==> config.mk <==
export PLATFORM = asap7
export DESIGN_NAME = radar_mode_ctrl
export DESIGN_NICKNAME = d
export VERILOG_FILES = /design/src/rtl/radar_mode_ctrl.sv
export SDC_FILE = /design/constraint.sdc
export NUM_CORES = 1
export LEC_CHECK = 0
export CORE_MARGIN = 3
export CORE_UTILIZATION = 30
export CORNER = TC
export CTS_CLUSTER_DIAMETER = 15
export DETAILED_ROUTE_END_ITERATION = 8
export DONT_BUFFER_PORTS = 1
export GPL_TIMING_DRIVEN = 0
export SLEW_MARGIN = 20
export SYNTH_ARGS = -nofsm -noshare
export SYNTH_HDL_FRONTEND = slang
export SYNTH_SLANG_ARGS = --single-unit
==> constraint.sdc <==
# times in ps, capacitances in fF
create_clock -name clk -period 450 [get_ports clk]
set_input_delay 22.5 -clock clk [delete_from_list [all_inputs] [get_ports clk]]
set_output_delay 22.5 -clock clk [all_outputs]
set_load 0.5 [all_outputs]
==> src/rtl/radar_mode_ctrl.sv <==
// radar_mode_ctrl: radar mode sequencer (scan/lock/wait-clear/manual) with a debounced manual button,
// lock-angle capture and a saturating detection counter.
module radar_mode_ctrl #(
    parameter int THRESH_CM       = 30,
    parameter int HYST_CM         = 5,
    parameter int CONFIRM_N       = 3,
    parameter int CLEAR_N         = 5,
    parameter int DEBOUNCE_CYCLES = 1_000_000,
    parameter int LOCK_TIMEOUT    = 25_000_000
) (
    input  logic       clk,
    input  logic       reset_n,
    input  logic       manual_btn,
    input  logic       dist_valid,
    input  logic [8:0] dist_cm,
    input  logic [7:0] servo_angle,
    output logic [1:0] state,
    output logic       alert_active,
    output logic [7:0] lock_angle,
    output logic [7:0] target_count
);
    typedef enum logic [1:0] {SCAN, LOCK, WAIT_CLEAR, MANUAL} state_t;

    localparam int DW = $clog2(DEBOUNCE_CYCLES + 1);
    localparam int TW = $clog2(LOCK_TIMEOUT + 1);
    localparam logic [9:0] NEAR_LIM = 10'(THRESH_CM);
    localparam logic [9:0] CLR_LIM  = 10'(THRESH_CM + HYST_CM);
    localparam logic [3:0] CONF_N   = 4'(CONFIRM_N);
    localparam logic [3:0] CLR_N    = 4'(CLEAR_N);

    logic          sync1_q, sync2_q, deb_q, deb_d, deb_prev_q, press_q, press_d;
    logic [DW-1:0] deb_cnt_q, deb_cnt_d;
    state_t        state_q, state_d;
    logic          alert_q, alert_d;
    logic [7:0]    lock_angle_q, lock_angle_d, target_count_q, target_count_d;
    logic [3:0]    conf_q, conf_d, clr_q, clr_d, conf_inc, clr_inc;
    logic [TW-1:0] tmr_q, tmr_d;
    logic          near, clr, enter_lock;

    // The debounced level only flips after DEBOUNCE_CYCLES unbroken cycles of disagreement
    always_comb begin
        deb_d     = deb_q;
        deb_cnt_d = '0;
        if (sync2_q != deb_q) begin
            if (deb_cnt_q == DW'(DEBOUNCE_CYCLES - 1)) deb_d = sync2_q;
            else deb_cnt_d = deb_cnt_q + 1'b1;
        end
        press_d = deb_q & ~deb_prev_q;
    end

    assign near     = dist_valid && ({1'b0, dist_cm} < NEAR_LIM);
    assign clr      = dist_valid && ({1'b0, dist_cm} >= CLR_LIM);
    assign conf_inc = (conf_q == CONF_N) ? conf_q : conf_q + 1'b1;
    assign clr_inc  = (&clr_q) ? clr_q : clr_q + 1'b1;

    always_comb begin
        state_d        = state_q;
        lock_angle_d   = lock_angle_q;
        target_count_d = target_count_q;
        conf_d         = near ? conf_inc : dist_valid ? 4'd0 : conf_q;
        clr_d          = near ? 4'd0 : clr ? clr_inc : clr_q;
        tmr_d          = (dist_valid || state_q != LOCK) ? '0 : tmr_q + 1'b1;
        enter_lock     = 1'b0;
        if (press_q) begin
            state_d = (state_q == MANUAL) ? SCAN : MANUAL;
            conf_d  = '0;
            clr_d   = '0;
        end else begin
            case (state_q)
                SCAN: enter_lock = near && (conf_inc == CONF_N);
                LOCK: begin
                    if (clr) begin
                        state_d = WAIT_CLEAR;
                        clr_d   = 4'd1;
                    end else if (!dist_valid && tmr_q == TW'(LOCK_TIMEOUT - 1)) begin
                        state_d = WAIT_CLEAR;
                        clr_d   = '0;
                    end
                end
                WAIT_CLEAR: begin
                    if (near) enter_lock = 1'b1;
                    else if (clr && clr_inc == CLR_N) begin
                        state_d = SCAN;
                        conf_d  = '0;
                        clr_d   = '0;
                    end
                end
                default: begin
                    conf_d = '0;
                    clr_d  = '0;
                end
            endcase
        end
        if (enter_lock) begin
            state_d        = LOCK;
            lock_angle_d   = servo_angle;
            target_count_d = (&target_count_q) ? target_count_q : target_count_q + 1'b1;
            conf_d         = '0;
            clr_d          = '0;
            tmr_d          = '0;
        end
        alert_d = (state_d == LOCK) || (state_d == WAIT_CLEAR);
    end

    always_ff @(posedge clk or negedge reset_n) begin
        if (!reset_n) begin
            sync1_q        <= 1'b0;
            sync2_q        <= 1'b0;
            deb_q          <= 1'b0;
            deb_prev_q     <= 1'b0;
            press_q        <= 1'b0;
            deb_cnt_q      <= '0;
            state_q        <= SCAN;
            alert_q        <= 1'b0;
            lock_angle_q   <= '0;
            target_count_q <= '0;
            conf_q         <= '0;
            clr_q          <= '0;
            tmr_q          <= '0;
        end else begin
            sync1_q        <= manual_btn;
            sync2_q        <= sync1_q;
            deb_q          <= deb_d;
            deb_prev_q     <= deb_q;
            press_q        <= press_d;
            deb_cnt_q      <= deb_cnt_d;
            state_q        <= state_d;
            alert_q        <= alert_d;
            lock_angle_q   <= lock_angle_d;
            target_count_q <= target_count_d;
            conf_q         <= conf_d;
            clr_q          <= clr_d;
            tmr_q          <= tmr_d;
        end
    end

    assign state        = state_q;
    assign alert_active = alert_q;
    assign lock_angle   = lock_angle_q;
    assign target_count = target_count_q;
endmodule

### Word-level counts from Yosys, hierarchy flattened

Index checks and enable logic that the tools add are counted.

| word-level totals | value |
|---|---|
| register bits | 77 |
| bits of input ports | 21 |
| output and inout bits | 19 |
| logic and storage cells | 82 |

| cells by class | value |
|---|---|
| add/subtract/negate cells | 5 |
| magnitude comparators | 2 |
| eq/ne operators | 12 |
| multiplexer cells | 33 |
| bitwise gates (word level) | 3 |
| reductions and logical operators | 14 |

Operator list:

| kind | number |
|---|---|
| $mux 4 | 16 |
| $mux 25 | 2 |
| $mux 20 | 2 |
| $add 25x1->25 const B | 1 |
| $eq 25x25->1 const B | 1 |
| $add 20x1->20 const B | 1 |
| $eq 20x20->1 const B | 1 |
| $mux 2 | 7 |
| $pmux 4 s3 | 1 |
| $ge 9x6->1 const B | 1 |
| $lt 9x5->1 const B | 1 |
| $add 4x1->4 const B | 2 |
| $add 8x1->8 const B | 1 |
| $eq 4x2->1 const B | 2 |
| $pmux 4 s2 | 1 |
| $reduce_and 8->1 | 1 |
| $eq 2x2->1 const B | 3 |
| $logic_and 1x1->1 | 5 |
| $eq 2x1->1 const B | 2 |
| $eq 4x3->1 const B | 1 |
| $pmux 2 s2 | 1 |
| $reduce_and 2->1 | 2 |
| $reduce_and 4->1 | 1 |
| $logic_not 2->1 | 1 |
| other kinds (9) | 12 |

### Logic depth before layout (Yosys ltp)

Gate-level depths: netlist of the first run.

| logic depth | value |
|---|---|
| word-level depth | 11 |
| gate-level depth with buffers | 7 |

### Worst setup path after synthesis of the first run

No wires, ideal clock.

| path | value |
|---|---|
| path kind | register to register |
| start | register tmr_q[0] |
| end | register tmr_q[21] |
| data arrival time | 355.8 ps |
| required time | 431.2 ps |
| setup slack | 75.4 ps |
| cell stages (with the launch flop) | 8 |
| path buffers | 1 |
| period minus slack after synthesis | 374.6 ps |
| cell sequence | DFFASRHQNx1 OR5x1 BUFx3 OR5x1 OR3x1 OR4x1 XOR2x2 AND2x2 |

| on the way | value |
|---|---|
| longest elaborated chain between the ends | 3 |

Ends and longest elaborated chain:

| what | RTL line | RTL |
|---|---|---|
| start, declared | 37 | `logic [TW-1:0] tmr_q, tmr_d;` |
| start signal, assigned | 133 | `tmr_q <= tmr_d;` |
| $add 25x1->25 | 62 | `tmr_d = (dist_valid \|\| state_q != LOCK) ? '0 : tmr_q + 1'b1;` |
| $mux 25 | 62 |  |
| $mux 25 | 94 | `if (enter_lock) begin` |
| via tmr_d[21] | 37 |  |

The timed path passes the listed nets, and every way through them passes these cells.
A chain may end at the register's enable or synchronous reset.

### Worst setup path after layout of the first run

Same ends and word-level chain as after synthesis.

==> results.md, run 1 <==
* Max-Cap Viols at 0
* Endpoint class of the critical path: flop
* Critical path launch point type: flop
* Routed Antenna Nets at 0
* First-pass GRT wire length at 1700 um
* Clk Tree Root Cell: BUFx4
* Routed length on M2 at 434 um
* Total clock buffers created by CTS at 9
* Setup slack, reg-to-reg at 54 ps
* Sequential fraction of design power at 44.6%
* Pin count of the biggest net entering global routing at 78
* Setup tns final at 0 ps
* FF-to-FF Start: tmr_q[0]
* Clock Latency Late Sink at 65 ps
* Clock tree from TritonCTS: done
* Final HPWL DP at 738 um
* Combinational fraction of design power at 21.1%
* Final-report max-slew violation count at 0
* Most frequent cell on the critical path: OR5x1
* Run status: finished, final reports clean
* Worst Path Buf+Inv at 1
* Core footprint at 180 um^2
* R2R cell count at 7
* Crit path required time at 501 ps
* Global Route Usage Sum at 3.34%
* Post-synthesis async set-or-reset flop share at 100%
* Clock-pin slew of the registers on the worst-case setup and hold paths at 26 ps
* Setup repair after global routing missed its margin: no
* Total length of routed M4 wires at 71 um
* Final estimated routing congestion in global placement at 0.538
* Reported net switching power at 0.138 mW
* Buffers on Ports at 0
* Full die area at 386 um^2
* Synth top cells by count: 77 x DFFASRHQNx1, 39 x AND3x1, 38 x INVx1
* Worst hold path class: in -> reg
* Final routed wirelength across all metal layers at 1040 um
* Portion of synthesized cell area occupied by the leading cell type at 52.3%
* Clock network fraction of total power at 34.3%
* Detailed Routing Iterations Pass 1 at 4
* Hold buffers post-CTS at 25
* Worst relative slew slack at 44.2%
* Number of global-route vias before repair at 3478
* Number of primary I/O pins at 40
* Final setup violating endpoints at 0
* Internal power at 0.245 mW
* Sequential cell area fraction in the yosys report at 52.3%
* Wire length on M3 at 484 um
* Highest cell delay on the worst timing path at 78 ps
* Origin of the worst setup path: tmr_q[0]
* Crit path arrival time at 446 ps
* Highest Signal Layer: M5
* Number of antenna repair diodes at 0
* Post-synth top flop: DFFASRHQNx1
* Final worst clock skew at 4.45 ps
* Leak Pwr at 44.2 nW
* Share of the clock period used by the worst path at 87.9%
* Count of unresolved DRC violations after routing at 0
* IR drop worst, VDD at 1.62 mV
* Number of nets in the layout at 498
* WL/cell at 1.79 um
* Remaining global-route overflow at 0
* Switching part of the total power at 35.9%
* Cell depth of the worst setup path at 7
* Yosys cell types at 28
* Initial drt markers at 113
* Number of vias after detailed routing at 3664
* Die W at 19.6 um
* Dominant cell by count in the synthesized netlist: DFFASRHQNx1
* Number of levels in the clock H-tree at 3
* Number of fill cells in the layout at 851
* Slew at the pin closest to its max-slew limit at 179 ps
* Summed instance area of the synthesized netlist at 55.8 um^2
* Average vias per placed instance at 6.32
* Post-synthesis sequential element count at 77
* Critical Path Slowest Stage Cell: DFFASRHQNx1
* Cells taking the most area after synthesis: DFFASRHQNx1 52%, AND3x1 6.1%, NAND2x1 4.9%
* FF-to-FF End: tmr_q[21]
* Cells after Synth at 364
* Worst-case clock buffer depth at 2
* Clock net sink count at 77
* Post-CTS setup buffer count at 0
* Layout cell share with drive strength beyond 1 at 24.3%
* Power density of the placed cells at 5820 mW/mm^2
* Yosys warnings at 1
* Die outline height at 19.6 um
* Initial Util at 31.0%
* End point of the critical path: tmr_q[21]
* Dominant delay contributor by cell family on the critical path: simple AND/OR/NAND/NOR gates
* Layout overhead on the synthesized area at 17.8%
* Number of endpoints with negative hold slack in the final report at 0
* Cell accounting for the most synthesized area: DFFASRHQNx1
* Critical path cell sequence: OR5x1 -> BUFx3 -> OR5x1 -> OR3x1 -> OR4x1 -> XOR2x2 -> AND2x2
* Classification of the worst setup path: reg -> reg
* Post-layout util at 36.5%
* Row count at 49
* Mean area per synthesized cell at 0.153 um^2
* Achievable frequency at 2530 MHz
* Maximum fanout count along the critical path at 7
* Final min period at 396 ps
==> state kept, by name (all words and copies together), names as in the netlist, 2 cells and up <==
| register | count |
|---|---|
| tmr_q | 25 |
| deb_cnt_q | 20 |
| lock_angle | 8 |
| target_count | 8 |
| clr_q | 4 |
| conf_q | 4 |
| state | 2 |
==> routing by layer <==
metal  up-vias  GRT usage [%]
M1        1398              -
M2        2080           7.53
M3         155           6.14
M4          31           1.23
M5           0           1.46
M6           0              0
M7           -              0
==> cell type report <==
cell class | instances | area (um^2) | share of cell area (%)
Timing Repair Buffer | 26 | 2.10 | 3.19
Tap cell | 98 | 2.86 | 4.35
Buffer | 10 | 0.758 | 1.15
Tie cell | 77 | 3.37 | 5.12
Multi-Input combinational cell | 238 | 24.1 | 36.7
Sequential cell | 77 | 29.2 | 44.4
Clock buffer | 10 | 1.12 | 1.71
Inverter | 38 | 1.66 | 2.53
Clock inverter | 6 | 0.554 | 0.843
==> metrics by stage <==
| step | setup slack, ps | instance area [um^2] | instances | total power, mW | hold WS (ps) |
|---|---|---|---|---|---|
| CTS | 56.1 | 65.7 | 579 | 0.387 | 3.40 |
| detailed placement | 59.6 | 62.0 | 538 | 0.250 | 8.45 |
| finish | 54.3 | 65.8 | 580 | 0.383 | 6.63 |
| floorplan | 75.4 | 59.1 | 440 | 0.239 | 1.34 |
| global placement | 58.0 | 62.0 | 538 | 0.248 | 8.68 |
| global route | 42.9 | 65.8 | 580 | 0.400 | 2.07 |
==> power groups by stage <==
| stage | logic, mW | registers, mW | clock network, mW |
|---|---|---|---|
| floorplan | 0.0654 | 0.173 | 0 |
| global route | 0.0873 | 0.172 | 0.141 |
| global placement | 0.0738 | 0.175 | 0 |
| detailed placement | 0.0746 | 0.175 | 0 |
| CTS | 0.0822 | 0.171 | 0.134 |
| finish | 0.0808 | 0.171 | 0.131 |
==> logic make-up after synthesis <==
| kind of cell | count (synthesis) | synth area share (%) |
|---|---|---|
| buf+inv | 48 | 4.34 |
| compound gates | 49 | 9.80 |
| xor+xnor | 17 | 4.91 |
| flops | 77 | 52.3 |
| other cells | 1 | 0.0784 |
| simple gates | 172 | 28.6 |
==> tightest hold or removal path, delay by kind of cell <==
family / cells / cell delay [ps]
buf+inv: 4 / 66
==> how the worst min path moves through the flow <==
stage	slack [ps]	from	depth (start not counted)	end
2_1_floorplan	1	reset_n	0	alert_active
3_3_place_gp	9	reset_n	0	deb_cnt_q[15]
3_5_place_dp	8	reset_n	0	deb_cnt_q[14]
4_1_cts	3	manual_btn	4	sync1_q
5_1_grt	2	manual_btn	4	sync1_q
6_report	7	manual_btn	4	sync1_q
==> cell usage in the layout (no fill, tap or decap) <==
master	n
OA21x2	6
INVx3	1
OA211x2	3
OR2x2	13
AO211x2	1
AND3x1	39
AO22x1	1
AO21x1	13
BUFx4	9
AND5x1	2
AO221x1	1
INVx1	38
XNOR2x1	1
XNOR2x2	7
OR4x1	7
BUFx8	2
INVx4	2
AOI211x1	1
NAND2x1	31
XOR2x2	9
TIEHIx1	77
BUFx2	32
OR3x1	19
OR5x1	13
BUFx10	1
AND4x1	14
OAI21x1	19
INVx5	3
DFFASRHQNx1	77
NOR3x1	2
AND2x2	26
BUFx3	2
AOI21x1	4
NOR2x1	6
Note: power is estimated with default switching activity, not from simulation.
==> run 2, diff against run 1 <==
--- a/config.mk
+++ b/config.mk
@@ -5,7 +5,7 @@
 export SDC_FILE = /design/constraint.sdc
 export NUM_CORES = 1
 export LEC_CHECK = 0
-export CORE_MARGIN = 3
+export CORE_MARGIN = 1
 export CORE_UTILIZATION = 30
 export CORNER = TC
 export CTS_CLUSTER_DIAMETER = 15
==> results.md, run 2 (synthesized netlist as in run 1, its figures left out) <==
* Final-report max-slew violation count at 0
* Worst relative slew slack at 55.4%
* Layout cell share with drive strength beyond 1 at 24.1%
* Initial drt markers at 83
* Clock-pin slew of the registers on the worst-case setup and hold paths at 24 ps
* Slew at the pin closest to its max-slew limit at 143 ps
* Count of unresolved DRC violations after routing at 0
* Clock net sink count at 77
* Crit path required time at 497 ps
* Leak Pwr at 44.5 nW
* Register ranked first by flip-flop count: tmr_q
* Number of fill cells in the layout at 871
* Classification of the worst setup path: reg -> reg
* Core footprint at 184 um^2
* Largest registers: tmr_q x25, deb_cnt_q x20
* Clock Latency Late Sink at 64 ps
* Number of nets in the layout at 497
* Share of the clock period used by the worst path at 88.1%
* Initial Util at 30.4%
* Number of vias after detailed routing at 3649
* Cell Count Post-Placement at 540
* R2R cell count at 7
* Average vias per placed instance at 6.28
* Max-Cap Viols at 0
* Die W at 15.6 um
* Crit path arrival time at 443 ps
* Achievable frequency at 2520 MHz
* First-pass GRT wire length at 1610 um
* Total length of routed M4 wires at 68 um
* Post-layout util at 35.9%
* Worst-case clock buffer depth at 2
* Final min period at 396 ps
* Final worst clock skew at 4.20 ps
* Buffers on Ports at 0
* Die outline height at 15.6 um
* Worst hold path class: in -> async
* Post-route setup slack at 53.6 ps
* Total cell area at the placement stage at 62.0 um^2
* Number of primary I/O pins at 40
* Remaining global-route overflow at 0
* Critical path launch point type: flop
* Final Hold Slack at 0.522 ps
* Clock tree from TritonCTS: done
* Power after layout at 0.393 mW
* Highest-count cells in the layout ignoring fill and taps: 77 x DFFASRHQNx1, 77 x TIEHIx1, 39 x AND3x1, 38 x INVx1, 32 x BUFx2
* Count of non-filler cells in the finished layout at 581
* Maximum fanout count along the critical path at 7
* Highest Signal Layer: M5
* FF-to-FF Start: tmr_q[0]
* Routed length on M2 at 370 um
* Global Route Usage Sum at 5.04%
* Full die area at 245 um^2
* Pin count of the biggest net entering global routing at 78
* Final HPWL DP at 682 um
* Number of endpoints with negative hold slack in the final report at 0
* Total clock buffers created by CTS at 9
* FF-to-FF End: tmr_q[21]
* Number of levels in the clock H-tree at 3
* IR drop worst, VDD at 1.81 mV
* Clk Tree Root Cell: BUFx4
* Placement-stage worst setup slack at 58.7 ps
* Number of antenna repair diodes at 0
* Final routed wirelength across all metal layers at 969 um
* Power density of the placed cells at 5960 mW/mm^2
* Run status: finished, final reports clean
* Setup repair after global routing missed its margin: no
* Setup slack, reg-to-reg at 54 ps
* Max reg flops at 25
* Final setup violating endpoints at 0
* Post-CTS setup buffer count at 0
* WL/cell at 1.67 um
* Final standard cell area without fillers at 65.9 um^2
* Setup tns final at 0 ps
* Routed Antenna Nets at 0
* Detailed Routing Iterations Pass 1 at 2
* Wire length on M3 at 501 um
* Layout overhead on the synthesized area at 18.2%
* Endpoint class of the critical path: flop
* Number of global-route vias before repair at 3416
* Row count at 50
* Final estimated routing congestion in global placement at 0.528
-- run 2: changes by cell type in the layout (fill, tap and decap cells not counted), sizes merged --
| cell | change |
|---|---|
| BUF | +2 |
| INV | -3 |
-- run 2: area by class of cell --
type,count,area [um^2],area share (%)
buffer,10,0.758,1.15
clock buffer,13,1.57,2.39
tie,77,3.37,5.11
sequential,77,29.2,44.3
inverter,38,1.66,2.52
clock inverter,3,0.306,0.464
tap,100,2.92,4.42
multi-input combinational,238,24.1,36.6
timing repair buffer,25,2.03,3.07
-- run 2: how the worst max path moves through the flow --
| stage | to | start | depth (start not counted) | slack, ps |
|---|---|---|---|---|
| 3_5_place_dp | tmr_q[21] | tmr_q[0] | 7 | 59 |
| 3_3_place_gp | tmr_q[21] | tmr_q[0] | 7 | 59 |
| 2_1_floorplan | tmr_q[21] | tmr_q[0] | 7 | 75 |
| 4_1_cts | tmr_q[21] | tmr_q[0] | 7 | 52 |
| 6_report | tmr_q[21] | tmr_q[0] | 7 | 54 |
| 5_1_grt | tmr_q[21] | tmr_q[0] | 7 | 42 |
-- run 2: critical path, cell delays in order, from the launching register on --
cell	delay, ps
DFFASRHQNx1	78
OR5x1	52
BUFx3	26
OR5x1	61
OR3x1	52
OR4x1	53
XOR2x2	38
AND2x2	19
-- run 2: metal layers --
metal | up-vias | track usage [%]
M2 | 2084 | 10.5
M3 | 142 | 10.4
M1 | 1395 | -
M6 | 0 | 0
M5 | 0 | 1.61
M7 | - | 0
M4 | 28 | 2.09
-- run 2: timing repair --
| item | in CTS | in global routing |
|---|---|---|
| hold endpoints to repair | 88 | 0 |
| hold buffers | 25 | 0 |
| endpoints found under the setup margin | 0 | 0 |
-- run 2: where the power goes --
group | switching, mW | internal, mW | leakage, nW
logic | 0.0443 | 0.0359 | 30.6
clock network | 0.0735 | 0.0682 | 2.38
registers | 0.0144 | 0.157 | 11.5
==> run 3, diff against run 2 <==
--- a/config.mk
+++ b/config.mk
@@ -5,6 +5,7 @@
 export SDC_FILE = /design/constraint.sdc
 export NUM_CORES = 1
 export LEC_CHECK = 0
+export ABC_AREA = 1
 export CORE_MARGIN = 1
 export CORE_UTILIZATION = 30
 export CORNER = TC
==> results.md, run 3 <==
* Achievable frequency at 3330 MHz
* Initial drt markers at 71
* Number of levels in the clock H-tree at 3
* Layout cell share with drive strength beyond 1 at 21.5%
* Remaining global-route overflow at 0
* Post-synth top flop: DFFASRHQNx1
* Routed length on M2 at 397 um
* Average vias per placed instance at 5.98
* Total cell area at the placement stage at 69.6 um^2
* Sequential fraction of design power at 41.7%
* Row count at 53
* Hold buffers post-CTS at 26
* Area fraction in compound gates after synthesis at 11.7%
* Initial Util at 30.5%
* Number of nets in the layout at 583
* Clock tree from TritonCTS: done
* Post-synthesis share of cell area spent on and, or, nand and nor gates at 32.8%
* Final standard cell area without fillers at 73.7 um^2
* Slew at the pin closest to its max-slew limit at 125 ps
* Worst-case clock buffer depth at 2
* Total length of routed M4 wires at 79 um
* Largest registers: tmr_q x25, deb_cnt_q x20
* Final HPWL DP at 755 um
* Routed Antenna Nets at 0
* Die outline height at 16.5 um
* Final Hold Slack at 4.88 ps
* Synth top cells by count: 77 x DFFASRHQNx1, 68 x INVx1, 51 x NAND2x1
* Total clock buffers created by CTS at 9
* Count of unresolved DRC violations after routing at 0
* Endpoint class of the critical path: flop
* Power after layout at 0.320 mW
* Cells taking the most area after synthesis: DFFASRHQNx1 46%, NAND2x1 7.1%, NOR2x1 6.5%
* Yosys warnings at 1
* Cell accounting for the most synthesized area: DFFASRHQNx1
* Number of primary I/O pins at 40
* Crit path required time at 496 ps
* Run status: finished, final reports clean
* Post-synthesis async set-or-reset flop share at 100%
* Final routed wirelength across all metal layers at 1050 um
* Register ranked first by flip-flop count: tmr_q
* First-pass GRT wire length at 1760 um
* Worst hold path class: in -> reg
* Number of global-route vias before repair at 3896
* IR drop worst, VDD at 1.32 mV
* Wire length on M3 at 534 um
* Dominant cell by count in the synthesized netlist: DFFASRHQNx1
* Classification of the worst setup path: reg -> reg
* Layout overhead on the synthesized area at 16.7%
* Max reg flops at 25
* Critical path launch point type: flop
* Clock network fraction of total power at 43.9%
* Post-CTS setup buffer count at 0
* Sequential cell area fraction in the yosys report at 46.2%
* Power density of the placed cells at 4350 mW/mm^2
* Yosys cell types at 38
* Combinational fraction of design power at 14.4%
* Crit path arrival time at 346 ps
* Final worst clock skew at 4.28 ps
* Internal power at 0.217 mW
* Post-layout util at 35.6%
* Worst relative slew slack at 60.9%
* Setup repair after global routing missed its margin: no
* Cells after Synth at 447
* Detailed Routing Iterations Pass 1 at 3
* Post-synthesis sequential element count at 77
* Number of antenna repair diodes at 0
* Pin count of the biggest net entering global routing at 78
* Share of the clock period used by the worst path at 66.7%
* Leak Pwr at 50.1 nW
* Buffers on Ports at 0
* Setup tns final at 0 ps
* Switching part of the total power at 32.2%
* Portion of synthesized cell area occupied by the leading cell type at 46.2%
* Number of endpoints with negative hold slack in the final report at 0
* Summed instance area of the synthesized netlist at 63.1 um^2
* Highest-count cells in the layout ignoring fill and taps: 77 x DFFASRHQNx1, 77 x TIEHIx1, 68 x INVx1, 51 x NAND2x1, 47 x NOR2x1
* Reported net switching power at 0.103 mW
* Global Route Usage Sum at 5.00%
* Number of fill cells in the layout at 970
* Largest family of logic cells by synthesized area: simple AND/OR/NAND/NOR gates
* Core footprint at 207 um^2
* Share of synthesized cell area in full adder, half adder and majority cells at 0%
* Mean area per synthesized cell at 0.141 um^2
* Final estimated routing congestion in global placement at 0.553
* Max-Cap Viols at 0
* Clock Latency Late Sink at 64 ps
* Final min period at 300 ps
* Clk Tree Root Cell: BUFx4
* Final-report max-slew violation count at 0
* Maximum fanout count along the critical path at 6
* Final setup violating endpoints at 0
* WL/cell at 1.55 um
* Clock net sink count at 77
* Number of vias after detailed routing at 4025
* Xor-xnor portion of the synthesized cell area at 2.59%
* Die W at 16.5 um
* Full die area at 273 um^2
* Clock-pin slew of the registers on the worst-case setup and hold paths at 24 ps
-- run 3: cell count changes in the layout (fill, tap and decap cells not counted), sizes merged, moves of 7 or more --
cell,delta
AOI21,+13
AND2,-10
OR5,-13
AO21,+12
AND4,-9
OR3,-14
NOR2,+48
OAI21,-8
OR2,-9
NAND3,+7
INV,+37
AND3,+7
NAND2,+27
-- run 3: power by group through the flow --
stage | sequential (mW) | clock (mW) | combinational (mW)
4_1_cts | 0.134 | 0.144 | 0.0456
3_5_place_dp | 0.138 | 0 | 0.0377
2_1_floorplan | 0.137 | 0 | 0.0355
6_report | 0.134 | 0.141 | 0.0460
5_1_grt | 0.134 | 0.151 | 0.0487
3_3_place_gp | 0.138 | 0 | 0.0377
-- run 3: through the flow --
| stage | worst slack, ps | cells |
|---|---|---|
| 2_1_floorplan | 164 | 523 |
| 3_3_place_gp | 152 | 629 |
| 3_5_place_dp | 149 | 629 |
| 4_1_cts | 147 | 671 |
| 5_1_grt | 134 | 673 |
| 6_report | 150 | 673 |
-- run 3: final cells by class --
cell class	count	area (um^2)	area share (%)
buffer	7	0.714	0.970
multi-input combinational	286	29.7	40.3
tie	77	3.37	4.57
inverter	76	3.47	4.71
clock buffer	14	1.72	2.33
sequential	77	29.2	39.6
clock inverter	2	0.160	0.218
timing repair buffer	28	2.25	3.05
tap	106	3.09	4.19
-- run 3: worst paths after layout --
path | start | end | slack (ps) | cells after the start
max in group asynchronous | reset_n | conf_q[2] | 390 | 4
worst min register to register | sync1_q | sync2_q | 47 | 1
worst min-delay path | servo_angle[7] | lock_angle[7] | 5 | 4
worst max-delay path | deb_cnt_q[0] | deb_cnt_q[9] | 150 | 9
worst max register to register | deb_cnt_q[0] | deb_cnt_q[9] | 150 | 9
min in group asynchronous | reset_n | deb_cnt_q[18] | 17 | 4
-- run 3: per-layer routing --
metal	vias up	part of all wire (%)	global-route usage (%)
M5	0	3.3	1.55
M6	0	0	0
M1	1564	-	-
M7	-	0	0
M4	32	7.6	1.91
M3	164	51	10.2
M2	2265	38	10.8
-- run 3: logic make-up (layout without fill, tap and decap cells) --
kind of cell           Yosys count  in the layout
AO/OA/AOI/OAI                   70             70
XOR/XNOR                        10             10
buffers and inverters           83            127
flip-flops                      77             77
other                            1             77
AND/OR/NAND/NOR                206            206
-- run 3: critical path, stage by stage, from the launching register on --
cell,delay [ps]
DFFASRHQNx1,75
NOR2x2,21
NAND2x2,19
NOR2x2,16
NAND2x2,23
NOR3x2,28
NAND2x2,28
NOR2x2,24
NAND2x2,18
AND3x2,28
